### src/rtl/robot_navigator_if.sv
// Sensor/command bundle between a navigation controller and its driver.
// The master side presents step pulses and sensor readings and observes the decisions.
interface robot_navigator_if;
  logic        step;
  logic        head;
  logic        left;
  logic        under;
  logic        barrier;
  logic        front;
  logic        turn;
  logic        remove;
  logic [2:0]  state;
  logic        done;
  logic        stuck;
  logic [15:0] move_count;

  modport master (
    output step, head, left, under, barrier,
    input  front, turn, remove, state, done, stuck, move_count
  );

  modport slave (
    input  step, head, left, under, barrier,
    output front, turn, remove, state, done, stuck, move_count
  );
endinterface

### src/rtl/robot_navigator.sv
// Left-hand wall-following navigator: one decision per step pulse, trash removal, goal halt.
// Optional macro NAV_STUCK_DETECT_EN halts in STUCK after 12 consecutive turning steps without progress.
module robot_navigator (
  input  logic               clock,
  input  logic               reset,
  robot_navigator_if.slave   nav
);

  typedef enum logic [2:0] {
    FOLLOW     = 3'd0,
    ADVANCE    = 3'd1,
    RIGHT_TURN = 3'd2,
    REMOVE     = 3'd3,
    DONE       = 3'd4,
    STUCK      = 3'd5
  } state_t;

  state_t      state_q, state_d;
  logic        front_q, front_d;
  logic        turn_q, turn_d;
  logic        remove_q, remove_d;
  logic [1:0]  remaining_q, remaining_d;
  logic [15:0] move_count_q;

  // Wall-following decision shared by FOLLOW and by REMOVE once the trash is gone.
  state_t      fol_state;
  logic        fol_front, fol_turn, fol_remove;
  logic        fol_right;

  always_comb begin
    // NOTE: every combinational output gets a default first so no path leaves it unassigned (no latch).
    fol_state  = FOLLOW;
    fol_front  = 1'b0;
    fol_turn   = 1'b0;
    fol_remove = 1'b0;
    fol_right  = 1'b0;
    if (nav.under) begin
      fol_state = DONE;
    end else if (nav.barrier) begin
      fol_state  = REMOVE;
      fol_remove = 1'b1;
    end else if (!nav.left) begin
      fol_state = ADVANCE;
      fol_turn  = 1'b1;
    end else if (!nav.head) begin
      fol_front = 1'b1;
    end else begin
      fol_state = RIGHT_TURN;
      fol_turn  = 1'b1;
      fol_right = 1'b1;
    end
  end

`ifdef NAV_STUCK_DETECT_EN
  logic [3:0] stuck_cnt_q, stuck_cnt_d;
`endif

  always_comb begin
    state_d     = state_q;
    front_d     = 1'b0;
    turn_d      = 1'b0;
    remove_d    = 1'b0;
    remaining_d = remaining_q;
    case (state_q)
      FOLLOW: begin
        state_d  = fol_state;
        front_d  = fol_front;
        turn_d   = fol_turn;
        remove_d = fol_remove;
        if (fol_right) remaining_d = 2'd2;
      end
      ADVANCE: begin
        if (nav.under) begin
          state_d = DONE;
        end else if (nav.barrier) begin
          state_d  = REMOVE;
          remove_d = 1'b1;
        end else begin
          state_d = FOLLOW;
          front_d = !nav.head;
        end
      end
      RIGHT_TURN: begin
        turn_d      = 1'b1;
        remaining_d = remaining_q - 2'd1;
        state_d     = (remaining_q <= 2'd1) ? FOLLOW : RIGHT_TURN;
      end
      REMOVE: begin
        if (!nav.under && nav.barrier) begin
          remove_d = 1'b1;
        end else begin
          // With barrier low the shared decision never takes its barrier branch.
          state_d  = fol_state;
          front_d  = fol_front;
          turn_d   = fol_turn;
          remove_d = fol_remove;
          if (fol_right) remaining_d = 2'd2;
        end
      end
      DONE, STUCK: state_d = state_q;
      default:     state_d = FOLLOW;
    endcase

`ifdef NAV_STUCK_DETECT_EN
    stuck_cnt_d = stuck_cnt_q;
    if (turn_d && stuck_cnt_q == 4'd11) begin
      state_d = STUCK;
      turn_d  = 1'b0;
    end else if (front_d || remove_d) begin
      stuck_cnt_d = 4'd0;
    end else if (turn_d) begin
      stuck_cnt_d = stuck_cnt_q + 4'd1;
    end
`endif
  end

  always_ff @(posedge clock) begin
    // NOTE: sequential state uses non-blocking assignments so all registers update from pre-edge values.
    if (reset) begin
      state_q      <= FOLLOW;
      front_q      <= 1'b0;
      turn_q       <= 1'b0;
      remove_q     <= 1'b0;
      remaining_q  <= 2'd0;
      move_count_q <= 16'd0;
`ifdef NAV_STUCK_DETECT_EN
      stuck_cnt_q  <= 4'd0;
`endif
    end else if (nav.step) begin
      state_q     <= state_d;
      front_q     <= front_d;
      turn_q      <= turn_d;
      remove_q    <= remove_d;
      remaining_q <= remaining_d;
      if (front_d && move_count_q != 16'hFFFF) move_count_q <= move_count_q + 16'd1;
`ifdef NAV_STUCK_DETECT_EN
      stuck_cnt_q <= stuck_cnt_d;
`endif
    end
  end

  assign nav.front      = front_q;
  assign nav.turn       = turn_q;
  assign nav.remove     = remove_q;
  assign nav.state      = state_q;
  assign nav.done       = (state_q == DONE);
  assign nav.move_count = move_count_q;
`ifdef NAV_STUCK_DETECT_EN
  assign nav.stuck      = (state_q == STUCK);
`else
  assign nav.stuck      = 1'b0;
`endif

endmodule

### src/flat_wrapper.sv
// flat-port wrapper written by rule: the top's interface ports become plain ports
module robot_navigator_flat 
  (clock, reset, nav_step, nav_head, nav_left, nav_under, nav_barrier, nav_front, nav_turn, nav_remove, nav_state, nav_done, nav_stuck, nav_move_count);
  robot_navigator_if nav_i ();
  input  logic clock;
  input  logic reset;
  input wire logic [$bits(nav_i.step)-1:0] nav_step;
  input wire logic [$bits(nav_i.head)-1:0] nav_head;
  input wire logic [$bits(nav_i.left)-1:0] nav_left;
  input wire logic [$bits(nav_i.under)-1:0] nav_under;
  input wire logic [$bits(nav_i.barrier)-1:0] nav_barrier;
  output wire logic [$bits(nav_i.front)-1:0] nav_front;
  output wire logic [$bits(nav_i.turn)-1:0] nav_turn;
  output wire logic [$bits(nav_i.remove)-1:0] nav_remove;
  output wire logic [$bits(nav_i.state)-1:0] nav_state;
  output wire logic [$bits(nav_i.done)-1:0] nav_done;
  output wire logic [$bits(nav_i.stuck)-1:0] nav_stuck;
  output wire logic [$bits(nav_i.move_count)-1:0] nav_move_count;
  assign nav_i.step = nav_step;
  assign nav_i.head = nav_head;
  assign nav_i.left = nav_left;
  assign nav_i.under = nav_under;
  assign nav_i.barrier = nav_barrier;
  assign nav_front = nav_i.front;
  assign nav_turn = nav_i.turn;
  assign nav_remove = nav_i.remove;
  assign nav_state = nav_i.state;
  assign nav_done = nav_i.done;
  assign nav_stuck = nav_i.stuck;
  assign nav_move_count = nav_i.move_count;
  robot_navigator u_core (.clock(clock), .reset(reset), .nav(nav_i));
endmodule
### config.mk
export PLATFORM = ihp-sg13g2
export DESIGN_NAME = robot_navigator_flat
export DESIGN_NICKNAME = d
export VERILOG_FILES = /design/src/rtl/robot_navigator_if.sv /design/src/rtl/robot_navigator.sv /design/src/flat_wrapper.sv
export SDC_FILE = /design/constraint.sdc
export NUM_CORES = 1
export LEC_CHECK = 0
export BUFFER_PORTS_ARGS = -buffer_cell sg13g2_buf_2
export CORE_MARGIN = 22
export CORE_UTILIZATION = 50
export CTS_BUF_LIST = sg13g2_buf_4
export DETAILED_ROUTE_END_ITERATION = 16
export GPL_ROUTABILITY_DRIVEN = 0
export PLACE_DENSITY_LB_ADDON = 0.3
export SYNTH_ARGS = -nofsm -noshare
export SYNTH_HDL_FRONTEND = slang
export SYNTH_SLANG_ARGS = --single-unit
### constraint.sdc
create_clock -name clock -period 1.55 [get_ports clock]
set_input_delay 0.155 -clock clock [delete_from_list [all_inputs] [get_ports clock]]
set_output_delay 0.155 -clock clock [all_outputs]
set_load 0.01 [all_outputs]
# [Yosys cells after proc, flatten, opt, wreduce, memory -nomap -nowiden]
# Cells that the tools add are included.
[word_totals] register_bits=24 out_inout_bits=24 wordCells=61
[classes] addsub=2 magnitude_cmp=1 n_eq_ne=7 n_mux=33 n_bitwise=1 reduce_logical=11
[op_table] op="two-way mux 1 bit" n=18
[op_table] op="adder 16 x 1 -> 16 bit, second input constant" n=1
[op_table] op="inequality test 16 bit, second input constant" n=1
[op_table] op="two-way mux 3 bit" n=5
[op_table] op="one-hot mux 3 bit (5 select lines)" n=1
[op_table] op="two-way mux 2 bit" n=5
[op_table] op="== test 3 x 2 -> 1 bit, second input constant" n=2
[op_table] op="== test 3 bit, second input constant" n=2
[op_table] op="one-hot mux 1 bit (3 select lines)" n=2
[op_table] op="one-hot mux 2 bit (3 select lines)" n=1
[op_table] op="AND reduction 3 bit" n=2
[op_table] op="OR reduction 2 bit" n=2
[op_table] op="== test 3 x 1 -> 1 bit, second input constant" n=1
[op_table] op="logical NOT 3 bit" n=1
[op_table] op="nonzero test 3 bit" n=1
[op_table] op="<= comparator 2 x 1 -> 1 bit, second input constant" n=1
[op_table] op="logical AND 1 bit" n=2
[op_table] op="logical NOT 1 bit" n=2
[op_table] op="inequality test 2 bit, second input constant" n=1
[op_table] op="one-hot mux 1 bit (2 select lines)" n=1
[op_table] op="AND reduction 2 bit" n=1
[op_table] op="subtractor 2 x 1 -> 2 bit, second input constant" n=1
[op_table] op="NOT 1 bit" n=1

# [Longest topological paths before layout]
# Gate-level depths: netlist of run 1.
[depth] depth_word=8 depth_mapped=6

# [Least setup slack after synthesis of run 1]
# OpenSTA, ideal clock, no wires.
[synth_timing] path_type="reg2reg" startpoint="register u_core.state_q[2], in the netlist u_core.nav.state[2]" endpoint="register u_core.move_count_q[6], in the netlist u_core.nav.move_count[6]" setup_ns=0.122 t_arrival_ns=1.055 path_slack_ns=0.373 path_stages_with_launch=6 path_buffers=0 period_less_slack_ns=1.177 cell_sequence="dfrbpq_1 > nor2b_2 > nand3b_1 > nor3_2 > and3_1 > mux2_1"
[synth_between] elab_chain_len=4
[synth_lines] element="start, declared" line="robot_navigator.sv:18" source="state_t state_q, state_d;"
[synth_lines] element="start signal, assigned" line="robot_navigator.sv:130" source="state_q <= state_d;"
[synth_lines] element="== test 3 x 2 -> 1 bit (tied with other cells)" line="robot_navigator.sv:64" source="case (state_q)"
[synth_lines] element="one-hot mux 1 bit (3 select lines) *" line="robot_navigator.sv:64"
[synth_lines] element="logical AND 1 bit *" line="robot_navigator.sv:135" source="if (front_d && move_count_q != 16'hFFFF) move_count_q <= move_count_q + 16'd1;"
[synth_lines] element="AND reduction 2 bit (no line) *"
[synth_lines] element="end signal, assigned" line="robot_navigator.sv:135"
[synth_lines] element="end, declared" line="robot_navigator.sv:23" source="logic [15:0] move_count_q;"
# Every way passes the cells marked *; elsewhere a longest branch is shown, timed or not.
# A chain may end at the register's enable or synchronous reset.

# [Worst setup path in the final report of run 1]
[layout_timing] startpoint="register u_core.state_q[2], in the netlist u_core.nav.state[2]" endpoint="register u_core.move_count_q[8], in the netlist u_core.nav.move_count[8]"
# The elaborated chain is that of the path after synthesis.

==> flow_results.xml, run 1 <==
<?xml version="1.0" encoding="UTF-8"?>
<metrics>
  <group name="status">
    <metric name="outcome" unit="">completed</metric>
  </group>
  <group name="sta">
    <metric name="unrepaired_setup_endpoints_after_global_routing" unit="">false</metric>
    <metric name="final.setup.worst_slack" unit="ps">228</metric>
    <metric name="totalNegativeSetupSlack" unit="ps">0</metric>
    <metric name="worst_slew_pin_slew" unit="ps">277</metric>
    <metric name="report.final.setup_viol" unit="">0</metric>
    <metric name="finalWorstPathRequiredPeriod" unit="ps">1320</metric>
    <metric name="final_min_period_over_clock_period" unit="%">85.3</metric>
    <metric name="timing_hold_violations_final" unit="">0</metric>
    <metric name="max-slew-margin-rel" unit="%">89.0</metric>
    <metric name="drv_fanout" unit="">0</metric>
    <metric name="max_freq" unit="MHz">756</metric>
    <metric name="finalClockSkew" unit="ps">4.43</metric>
    <metric name="worst_hold_slack" unit="ps">157</metric>
    <metric name="slew_violations" unit="">0</metric>
  </group>
  <group name="setup_path">
    <metric name="path_max_fanout" unit="">8</metric>
    <metric name="arrival" unit="ps">1370</metric>
    <metric name="cp-start-kind" unit="">flop</metric>
    <metric name="timing_worst_setup_path_type" unit="">reg2reg</metric>
    <metric name="r2r_slack" unit="ps">230</metric>
    <metric name="r2r_cell_count" unit="">5</metric>
    <metric name="endpoint_kind" unit="">flop</metric>
    <metric name="worst_ep_required_time" unit="ps">1590</metric>
  </group>
  <group name="cts">
    <metric name="cts_max_path_buffers" unit="">2</metric>
    <metric name="clock_latency" unit="ps">190</metric>
    <metric name="path_clk_slew" unit="ps">40</metric>
    <metric name="cts_repair_resize_count" unit="">0</metric>
    <metric name="cts.sinks" unit="">24</metric>
    <metric name="holdBufCountCts" unit="">0</metric>
    <metric name="clock-root-buffer" unit="">sg13g2_buf_4</metric>
    <metric name="htreeDepth" unit="">2</metric>
    <metric name="cts_setup_buffers" unit="">0</metric>
    <metric name="numCtsBuffers" unit="">5</metric>
    <metric name="tritoncts" unit="">done</metric>
  </group>
  <group name="placement">
    <metric name="detailedPlacementHpwl" unit="µm">3720</metric>
    <metric name="dpl_cell_area" unit="µm²">2950</metric>
    <metric name="buffer_ports.inserted" unit="">29</metric>
    <metric name="dpl_worst_slack" unit="ps">203</metric>
  </group>
  <group name="global_routing">
    <metric name="grt_first_pass_wirelength" unit="µm">7280</metric>
    <metric name="gr-total-overflow" unit="">0</metric>
    <metric name="antenna_found_initial" unit="">0</metric>
    <metric name="grt_max_degree" unit="">9</metric>
    <metric name="vias_in_the_first_global_route" unit="">1218</metric>
    <metric name="globalRouteTotalUtil" unit="%">5.05</metric>
  </group>
  <group name="floorplanning">
    <metric name="die_height" unit="µm">115</metric>
    <metric name="tap_cell_count" unit="">0</metric>
    <metric name="count_of_boundary_i_o_pins" unit="">31</metric>
    <metric name="design.core.area" unit="µm²">4830</metric>
    <metric name="die_area" unit="µm²">13300</metric>
    <metric name="core.rowCount" unit="">18</metric>
    <metric name="floorplan.initialDensity" unit="%">52.3</metric>
    <metric name="die_x" unit="µm">115</metric>
  </group>
  <group name="synth">
    <metric name="synth_cells" unit="">165</metric>
    <metric name="synthesis.area" unit="µm²">2530</metric>
    <metric name="ys_top_cells_by_area" unit="">sg13g2_dfrbpq_1 46%, sg13g2_mux2_1 5.7%, sg13g2_nor2_1 5.7%</metric>
    <metric name="synth_largest_type_area_fraction" unit="%">46.5</metric>
    <metric name="synth_warnings" unit="">1</metric>
    <metric name="yosysTopAreaCell" unit="">sg13g2_dfrbpq_1</metric>
    <metric name="synth-seq-cells" unit="">24</metric>
    <metric name="synth_seq_area_share" unit="%">46.5</metric>
    <metric name="synth.distinct_cells" unit="">28</metric>
    <metric name="post_synth.cell_area_avg" unit="µm²">15.3</metric>
  </group>
  <group name="power">
    <metric name="power_per_cell_area" unit="nW/µm²">391</metric>
    <metric name="report.power.total" unit="mW">1.18</metric>
    <metric name="leakage" unit="nW">126</metric>
    <metric name="max-vdd-ir-drop" unit="V">0.00252</metric>
  </group>
  <group name="drt">
    <metric name="drt_drc_violations_left" unit="">0</metric>
    <metric name="detail_route.wl_per_cell" unit="µm">20.7</metric>
    <metric name="post_detailed_route_count_of_antenna_violating_nets" unit="">0</metric>
    <metric name="dr.first_iter.drc_count" unit="">65</metric>
    <metric name="viasPerCell" unit="">5.75</metric>
    <metric name="wl" unit="µm">4580</metric>
    <metric name="drt_pre_antenna_iters" unit="">4</metric>
    <metric name="via_count" unit="">1271</metric>
  </group>
  <group name="cells_and_area">
    <metric name="finish.instance_area" unit="µm²">3030</metric>
    <metric name="flow.area_growth_from_synthesis" unit="%">19.7</metric>
    <metric name="final_net_count" unit="">230</metric>
    <metric name="drive_above_1_share" unit="%">17.6</metric>
    <metric name="final.fill_count" unit="">261</metric>
    <metric name="diodes" unit="">0</metric>
  </group>
  <group name="run">
    <metric name="max_cap_viol_count" unit="">0</metric>
  </group>
  <group name="min_path">
    <metric name="hold_class" unit="">in2reg</metric>
    <metric name="min_delay_path_depth" unit="">2</metric>
  </group>
</metrics>
## metal layers
layer,up-vias,routed length (µm),track usage (%)
Metal5,-,0,0
Metal4,0,64,0.0751
Metal2,559,2570,13.3
Metal1,685,-,-
Metal3,27,1950,7.58
## critical path: stages (launching register included)
cell	delay, ps
sg13g2_dfrbpq_1	250
sg13g2_nor2b_2	120
sg13g2_nand3b_1	210
sg13g2_nor3_2	270
sg13g2_nand4_1	170
sg13g2_a221oi_1	160
## final timing paths
kind	start	endpoint
hold reg to reg	u_core.nav.remove	u_core.nav.remove
hold / removal	reset	u_core.nav.move_count[5]
setup / recovery	u_core.nav.state[2]	u_core.nav.move_count[8]
setup reg to reg	u_core.nav.state[2]	u_core.nav.move_count[8]
## Yosys cell counts
| cell type | count |
|---|---|
| sg13g2_nor4_2 | 1 |
| sg13g2_and4_1 | 2 |
| sg13g2_nor2_2 | 1 |
| sg13g2_mux2_1 | 8 |
| sg13g2_or2_1 | 1 |
| sg13g2_nand4_1 | 5 |
| sg13g2_inv_1 | 8 |
| sg13g2_nand3b_1 | 2 |
| sg13g2_a21o_1 | 1 |
| sg13g2_nand3_1 | 9 |
| sg13g2_nor4_1 | 3 |
| sg13g2_dfrbpq_1 | 24 |
| sg13g2_tiehi | 1 |
| sg13g2_nand2_1 | 8 |
| sg13g2_and3_1 | 5 |
| sg13g2_nor2_1 | 20 |
| sg13g2_and2_1 | 2 |
| sg13g2_o21ai_1 | 10 |
| sg13g2_nor3_1 | 9 |
| sg13g2_a21oi_1 | 15 |
| sg13g2_a22oi_1 | 1 |
| sg13g2_buf_1 | 7 |
| sg13g2_nor3_2 | 1 |
| sg13g2_nand2b_1 | 5 |
| sg13g2_tielo | 1 |
| sg13g2_a221oi_1 | 3 |
| sg13g2_nor2b_2 | 1 |
| sg13g2_nor2b_1 | 11 |
## cell type report
| type | count | area [µm²] | area share [%] |
|---|---|---|---|
| clock buffer | 5 | 72.6 | 2.40 |
| inverter | 8 | 43.5 | 1.44 |
| multi-input combinational | 124 | 1240 | 41.1 |
| sequential | 24 | 1180 | 38.8 |
| tie | 25 | 181 | 6.00 |
| timing repair buffer | 35 | 308 | 10.2 |
## where the power goes
group / internal, mW / switching, mW
Sequential: 0.848 / 0.00776
Clock: 0.119 / 0.126
Combinational: 0.0298 / 0.0524
## logic make-up (layout without fill, tap and decap cells)
| logic type | after synthesis | after routing | synth area share (%) |
|---|---|---|---|
| AOI/OAI and AO/OA | 30 | 30 | 11.6 |
| muxes | 8 | 8 | 5.74 |
| DFF | 24 | 24 | 46.5 |
| buffers and inverters | 15 | 48 | 3.73 |
| and+or+nand+nor | 86 | 86 | 31.9 |
| other | 2 | 25 | 0.574 |
## state kept, by name, summed over array words and instances (netlist names)
name and count:
u_core.nav.turn 1, u_core.remaining_q 2, u_core.nav.state 3, u_core.nav.front 1
u_core.nav.move_count 16, u_core.nav.remove 1
## placed cells by master (no fill, tap or decap), drive strengths merged
master	n
nand3b	2
tielo	1
a21oi	15
a22oi	1
and2	2
o21ai	10
inv	8
buf	40
nand2	8
nor2b	12
and4	2
a21o	1
nand2b	5
nand3	9
or2	1
and3	5
mux2	8
nand4	5
nor4	4
nor3	10
dfrbpq	24
a221oi	3
tiehi	24
nor2	21
## through the flow
| step | std cells | utilization (%) |
|---|---|---|
| 2_1_floorplan | 188 | - |
| 3_3_place_gp | 216 | 61.1 |
| 3_5_place_dp | 216 | 61.1 |
| 4_1_cts | 221 | 62.6 |
| 5_1_grt | 221 | 62.6 |
| 6_report | 221 | 62.6 |
Power figures use the tool's default switching activity.
==> run 2: changes to the inputs <==
==> constraint.sdc (replaced) <==
create_clock -name clock -period 1.5 [get_ports clock]
set_input_delay 0.15 -clock clock [delete_from_list [all_inputs] [get_ports clock]]
set_output_delay 0.15 -clock clock [all_outputs]
set_load 0.01 [all_outputs]
==> flow_results.xml, run 2 (synthesized netlist as in run 1, its figures left out) <==
<?xml version="1.0" encoding="UTF-8"?>
<metrics>
  <group name="status">
    <metric name="outcome" unit="">completed</metric>
  </group>
  <group name="drt">
    <metric name="dr.first_iter.drc_count" unit="">96</metric>
    <metric name="drt_drc_violations_left" unit="">0</metric>
    <metric name="post_detailed_route_count_of_antenna_violating_nets" unit="">0</metric>
    <metric name="detail_route.wl_per_cell" unit="µm">20.7</metric>
    <metric name="viasPerCell" unit="">5.61</metric>
    <metric name="drt_pre_antenna_iters" unit="">4</metric>
    <metric name="wl" unit="µm">4600</metric>
    <metric name="via_count" unit="">1245</metric>
  </group>
  <group name="cells_and_area">
    <metric name="diodes" unit="">0</metric>
    <metric name="drive_above_1_share" unit="%">17.6</metric>
    <metric name="flow.area_growth_from_synthesis" unit="%">19.9</metric>
    <metric name="layout_common_cells" unit="">30 x sg13g2_buf_2, 24 x sg13g2_dfrbpq_1, 24 x sg13g2_tiehi</metric>
    <metric name="largest_reg_flops" unit="">16</metric>
    <metric name="finish.instance_area" unit="µm²">3030</metric>
    <metric name="final_net_count" unit="">231</metric>
    <metric name="utilization" unit="%">62.8</metric>
    <metric name="mostFrequentLayoutCell" unit="">sg13g2_buf_2</metric>
  </group>
  <group name="floorplanning">
    <metric name="design.core.area" unit="µm²">4830</metric>
    <metric name="die_area" unit="µm²">13300</metric>
    <metric name="floorplan.initialDensity" unit="%">52.3</metric>
    <metric name="count_of_boundary_i_o_pins" unit="">31</metric>
    <metric name="tap_cell_count" unit="">0</metric>
    <metric name="die_height" unit="µm">115</metric>
    <metric name="core.rowCount" unit="">18</metric>
    <metric name="die_x" unit="µm">115</metric>
  </group>
  <group name="cts">
    <metric name="clock_latency" unit="ps">190</metric>
    <metric name="cts_repair_resize_count" unit="">0</metric>
    <metric name="numCtsBuffers" unit="">5</metric>
    <metric name="path_clk_slew" unit="ps">40</metric>
    <metric name="tritoncts" unit="">done</metric>
    <metric name="htreeDepth" unit="">2</metric>
    <metric name="cts.sinks" unit="">24</metric>
    <metric name="cts_max_path_buffers" unit="">2</metric>
    <metric name="cts_setup_buffers" unit="">0</metric>
    <metric name="holdBufCountCts" unit="">0</metric>
    <metric name="clock-root-buffer" unit="">sg13g2_buf_4</metric>
  </group>
  <group name="sta">
    <metric name="max-slew-margin-rel" unit="%">89.6</metric>
    <metric name="totalNegativeSetupSlack" unit="ps">0</metric>
    <metric name="drv_fanout" unit="">0</metric>
    <metric name="worst_slew_pin_slew" unit="ps">261</metric>
    <metric name="report.final.setup_viol" unit="">0</metric>
    <metric name="timing_hold_violations_final" unit="">0</metric>
    <metric name="finalClockSkew" unit="ps">4.53</metric>
    <metric name="finalWorstPathRequiredPeriod" unit="ps">1320</metric>
    <metric name="final_min_period_over_clock_period" unit="%">88.1</metric>
    <metric name="max_freq" unit="MHz">757</metric>
    <metric name="worst_hold_slack" unit="ps">153</metric>
    <metric name="slew_violations" unit="">0</metric>
    <metric name="unrepaired_setup_endpoints_after_global_routing" unit="">false</metric>
  </group>
  <group name="setup_path">
    <metric name="endpoint_kind" unit="">flop</metric>
    <metric name="arrival" unit="ps">1390</metric>
    <metric name="crit_end" unit="">u_core.nav.move_count[6]</metric>
    <metric name="path_max_fanout" unit="">8</metric>
    <metric name="worst_ep_required_time" unit="ps">1570</metric>
    <metric name="r2r_start" unit="">u_core.nav.state[2]</metric>
    <metric name="timing_worst_setup_path_type" unit="">reg2reg</metric>
    <metric name="cp-startpoint" unit="">u_core.nav.state[2]</metric>
    <metric name="cp-start-kind" unit="">flop</metric>
    <metric name="r2r_slack" unit="ps">180</metric>
    <metric name="r2r_cell_count" unit="">5</metric>
    <metric name="timing.rr.end" unit="">u_core.nav.move_count[6]</metric>
  </group>
  <group name="run">
    <metric name="max_cap_viol_count" unit="">0</metric>
  </group>
  <group name="placement">
    <metric name="buffer_ports.inserted" unit="">29</metric>
    <metric name="detailedPlacementHpwl" unit="µm">3760</metric>
    <metric name="dpl_cell_area" unit="µm²">2960</metric>
  </group>
  <group name="global_routing">
    <metric name="metal3_usage" unit="%">7.52</metric>
    <metric name="grtUsagemetal4" unit="%">0</metric>
    <metric name="globalRouteTotalUtil" unit="%">4.97</metric>
    <metric name="grt_max_degree" unit="">9</metric>
    <metric name="grt-busiest-layer" unit="">Metal2</metric>
    <metric name="grt.metal2_usage" unit="%">13.1</metric>
    <metric name="antenna_found_initial" unit="">0</metric>
    <metric name="gr-total-overflow" unit="">0</metric>
    <metric name="vias_in_the_first_global_route" unit="">1220</metric>
    <metric name="grt_first_pass_wirelength" unit="µm">7210</metric>
  </group>
  <group name="power">
    <metric name="power_per_cell_area" unit="nW/µm²">402</metric>
    <metric name="leakage" unit="nW">122</metric>
    <metric name="report.power.total" unit="mW">1.22</metric>
    <metric name="max-vdd-ir-drop" unit="V">0.00386</metric>
  </group>
  <group name="min_path">
    <metric name="min_delay_path_depth" unit="">2</metric>
    <metric name="hold_class" unit="">in2reg</metric>
  </group>
</metrics>
run 2: changes by cell type in the layout (fill, tap and decap cells not counted), sizes merged:
cell	before	now
buf	40	41
run 2: worst min-delay path by stage:
stage,start,end
floorplan,nav_step,u_core.nav.remove
CTS,reset,u_core.nav.move_count[5]
detailed placement,u_core.nav.remove,u_core.nav.remove
finish,reset,u_core.nav.move_count[5]
global placement,u_core.nav.remove,u_core.nav.remove
global route,reset,u_core.nav.move_count[5]
run 2: area by class of cell:
| type | count | area [µm²] |
|---|---|---|
| clock buffers | 5 | 72.6 |
| fillers | 275 | 1800 |
| tie cells | 25 | 181 |
| repair buffers | 36 | 316 |
| inverters | 8 | 43.5 |
| flip-flops and latches | 24 | 1180 |
| multi-input cells | 124 | 1240 |
run 2: per-layer routing:
layer   share of wire, %  routed length, µm  vias to the layer above
Metal1                 -                  -                      690
Metal2                56               2580                      536
Metal3                43               1960                       19
Metal4               1.2                 53                        0
Metal5                 0                  0                        -
run 2: worst max-delay path, stage by stage (launching register included):
cell             delay [ps]
sg13g2_dfrbpq_1         260
sg13g2_nor2b_2          130
sg13g2_nand3b_1         200
sg13g2_nor3_2           250
sg13g2_and3_1           200
sg13g2_mux2_1           170
run 2: through the flow:
step                worst slack [ps]  cells
global placement                 205    217
global route                    76.5    222
floorplan                        323    188
finish                           178    222
CTS                              190    222
detailed placement               171    217
run 2: where the power goes:
group	switching, mW	total (mW)	internal, mW
Combinational	0.0540	0.0849	0.0308
Sequential	0.00795	0.885	0.877
Clock	0.128	0.251	0.123
==> run 3: changes to the inputs <==
--- a/config.mk
+++ b/config.mk
@@ -7,7 +7,7 @@
 export LEC_CHECK = 0
 export BUFFER_PORTS_ARGS = -buffer_cell sg13g2_buf_2
 export CORE_MARGIN = 22
-export CORE_UTILIZATION = 50
+export CORE_UTILIZATION = 56
 export CTS_BUF_LIST = sg13g2_buf_4
 export DETAILED_ROUTE_END_ITERATION = 16
 export GPL_ROUTABILITY_DRIVEN = 0
==> flow_results.xml, run 3 (synthesized netlist as in run 1, its figures left out) <==
<?xml version="1.0" encoding="UTF-8"?>
<metrics>
  <group name="floorplanning">
    <metric name="die_area" unit="µm²">12400</metric>
    <metric name="floorplan.initialDensity" unit="%">59.0</metric>
    <metric name="tap_cell_count" unit="">0</metric>
    <metric name="core.rowCount" unit="">17</metric>
    <metric name="count_of_boundary_i_o_pins" unit="">31</metric>
    <metric name="design.core.area" unit="µm²">4290</metric>
    <metric name="die_height" unit="µm">111</metric>
    <metric name="die_x" unit="µm">111</metric>
  </group>
  <group name="drt">
    <metric name="detail_route.wl_per_cell" unit="µm">20.8</metric>
    <metric name="post_detailed_route_count_of_antenna_violating_nets" unit="">0</metric>
    <metric name="viasPerCell" unit="">5.78</metric>
    <metric name="dr.first_iter.drc_count" unit="">119</metric>
    <metric name="drt_drc_violations_left" unit="">0</metric>
    <metric name="dr_wl_metal3" unit="µm">1910</metric>
    <metric name="wl" unit="µm">4690</metric>
    <metric name="metal4_wirelength" unit="µm">102</metric>
    <metric name="drt_pre_antenna_iters" unit="">4</metric>
    <metric name="drt-metal2-wl" unit="µm">2680</metric>
    <metric name="via_count" unit="">1300</metric>
  </group>
  <group name="placement">
    <metric name="detailedPlacementHpwl" unit="µm">3870</metric>
    <metric name="buffer_ports.inserted" unit="">29</metric>
    <metric name="dpl_worst_slack" unit="ps">168</metric>
    <metric name="dpl.cell_count" unit="">220</metric>
  </group>
  <group name="sta">
    <metric name="timing_hold_violations_final" unit="">0</metric>
    <metric name="finalClockSkew" unit="ps">6.50</metric>
    <metric name="report.final.setup_viol" unit="">0</metric>
    <metric name="worst_hold_slack" unit="ps">171</metric>
    <metric name="slew_violations" unit="">0</metric>
    <metric name="max-slew-margin-rel" unit="%">88.9</metric>
    <metric name="final_min_period_over_clock_period" unit="%">88.0</metric>
    <metric name="totalNegativeSetupSlack" unit="ps">0</metric>
    <metric name="drv_fanout" unit="">0</metric>
    <metric name="worst_slew_pin_slew" unit="ps">279</metric>
    <metric name="unrepaired_setup_endpoints_after_global_routing" unit="">false</metric>
    <metric name="finalWorstPathRequiredPeriod" unit="ps">1320</metric>
    <metric name="max_freq" unit="MHz">757</metric>
    <metric name="final.setup.worst_slack" unit="ps">180</metric>
  </group>
  <group name="setup_path">
    <metric name="worst_ep_required_time" unit="ps">1570</metric>
    <metric name="endpoint_kind" unit="">flop</metric>
    <metric name="cp-start-kind" unit="">flop</metric>
    <metric name="arrival" unit="ps">1390</metric>
    <metric name="path_max_fanout" unit="">8</metric>
    <metric name="timing_worst_setup_path_type" unit="">reg2reg</metric>
  </group>
  <group name="cells_and_area">
    <metric name="finalNonFillerCells" unit="">225</metric>
    <metric name="diodes" unit="">0</metric>
    <metric name="utilization" unit="%">71.2</metric>
    <metric name="layout_common_cells" unit="">29 x sg13g2_buf_2, 24 x sg13g2_dfrbpq_1, 24 x sg13g2_tiehi</metric>
    <metric name="flow.area_growth_from_synthesis" unit="%">20.7</metric>
    <metric name="mostFrequentLayoutCell" unit="">sg13g2_buf_2</metric>
    <metric name="final_net_count" unit="">234</metric>
    <metric name="drive_above_1_share" unit="%">16.9</metric>
    <metric name="largest_reg_flops" unit="">16</metric>
  </group>
  <group name="global_routing">
    <metric name="grt_max_degree" unit="">9</metric>
    <metric name="grt_first_pass_wirelength" unit="µm">7590</metric>
    <metric name="antenna_found_initial" unit="">0</metric>
    <metric name="globalRouteTotalUtil" unit="%">5.46</metric>
    <metric name="vias_in_the_first_global_route" unit="">1285</metric>
    <metric name="gr-total-overflow" unit="">0</metric>
  </group>
  <group name="power">
    <metric name="power_per_cell_area" unit="nW/µm²">401</metric>
    <metric name="max-vdd-ir-drop" unit="V">0.00435</metric>
    <metric name="leakage" unit="nW">91.0</metric>
  </group>
  <group name="cts">
    <metric name="cts_setup_buffers" unit="">0</metric>
    <metric name="cts_repair_resize_count" unit="">0</metric>
    <metric name="numCtsBuffers" unit="">5</metric>
    <metric name="cts.sinks" unit="">24</metric>
    <metric name="clock-root-buffer" unit="">sg13g2_buf_4</metric>
    <metric name="path_clk_slew" unit="ps">50</metric>
    <metric name="tritoncts" unit="">done</metric>
    <metric name="htreeDepth" unit="">2</metric>
    <metric name="cts_max_path_buffers" unit="">2</metric>
    <metric name="holdBufCountCts" unit="">0</metric>
    <metric name="clock_latency" unit="ps">190</metric>
  </group>
  <group name="min_path">
    <metric name="hold_class" unit="">in2reg</metric>
  </group>
  <group name="status">
    <metric name="outcome" unit="">completed</metric>
  </group>
  <group name="run">
    <metric name="max_cap_viol_count" unit="">0</metric>
  </group>
</metrics>
==> run 3: cell types whose count changed in the layout (fill, tap and decap cells not counted), sizes merged <==
cell / previous run / this run
buf: 41 / 44
==> run 3: area by class of cell <==
| cell class | count | area, µm² |
|---|---|---|
| Multi-Input combinational cell | 124 | 1240 |
| Fill cell | 211 | 1230 |
| Sequential cell | 24 | 1180 |
| Timing Repair Buffer | 39 | 336 |
| Tie cell | 25 | 181 |
| Clock buffer | 5 | 72.6 |
| Inverter | 8 | 43.5 |
==> run 3: through the flow <==
step / cell area, µm² / power (mW)
final: 3050 / 1.22
after global routing: 3050 / 1.27
after CTS: 3050 / 1.23
after detailed placement: 2980 / 0.981
after global placement: 2980 / 0.978
after floorplan: 2700 / 0.949
==> run 3: worst paths after layout <==
check	startpoint	end	slack (ps)	cells after the start
max	u_core.nav.move_count[1]	u_core.nav.move_count[6]	180	5
min	nav_barrier	u_core.nav.remove	170	3
max reg2reg	u_core.nav.move_count[1]	u_core.nav.move_count[6]	180	5
min reg2reg	u_core.nav.remove	u_core.nav.remove	310	2
==> run 3: critical path, stage by stage, from the launching register on <==
cell             delay, ps
sg13g2_dfrbpq_1        220
sg13g2_and3_1          190
sg13g2_nand3_1         200
sg13g2_nor3_2          240
sg13g2_and3_1          200
sg13g2_mux2_1          160
==> run 3: report_power, final <==
part           internal, mW  switching (mW)
clock                 0.123           0.130
sequential            0.877         0.00459
combinational        0.0320          0.0578
==> run 3: metal layers <==
metal / track usage, % / part of all wire (%)
Metal5: 0 / 0
Metal2: 14.8 / 57
Metal4: 0 / 2.2
Metal3: 7.96 / 41
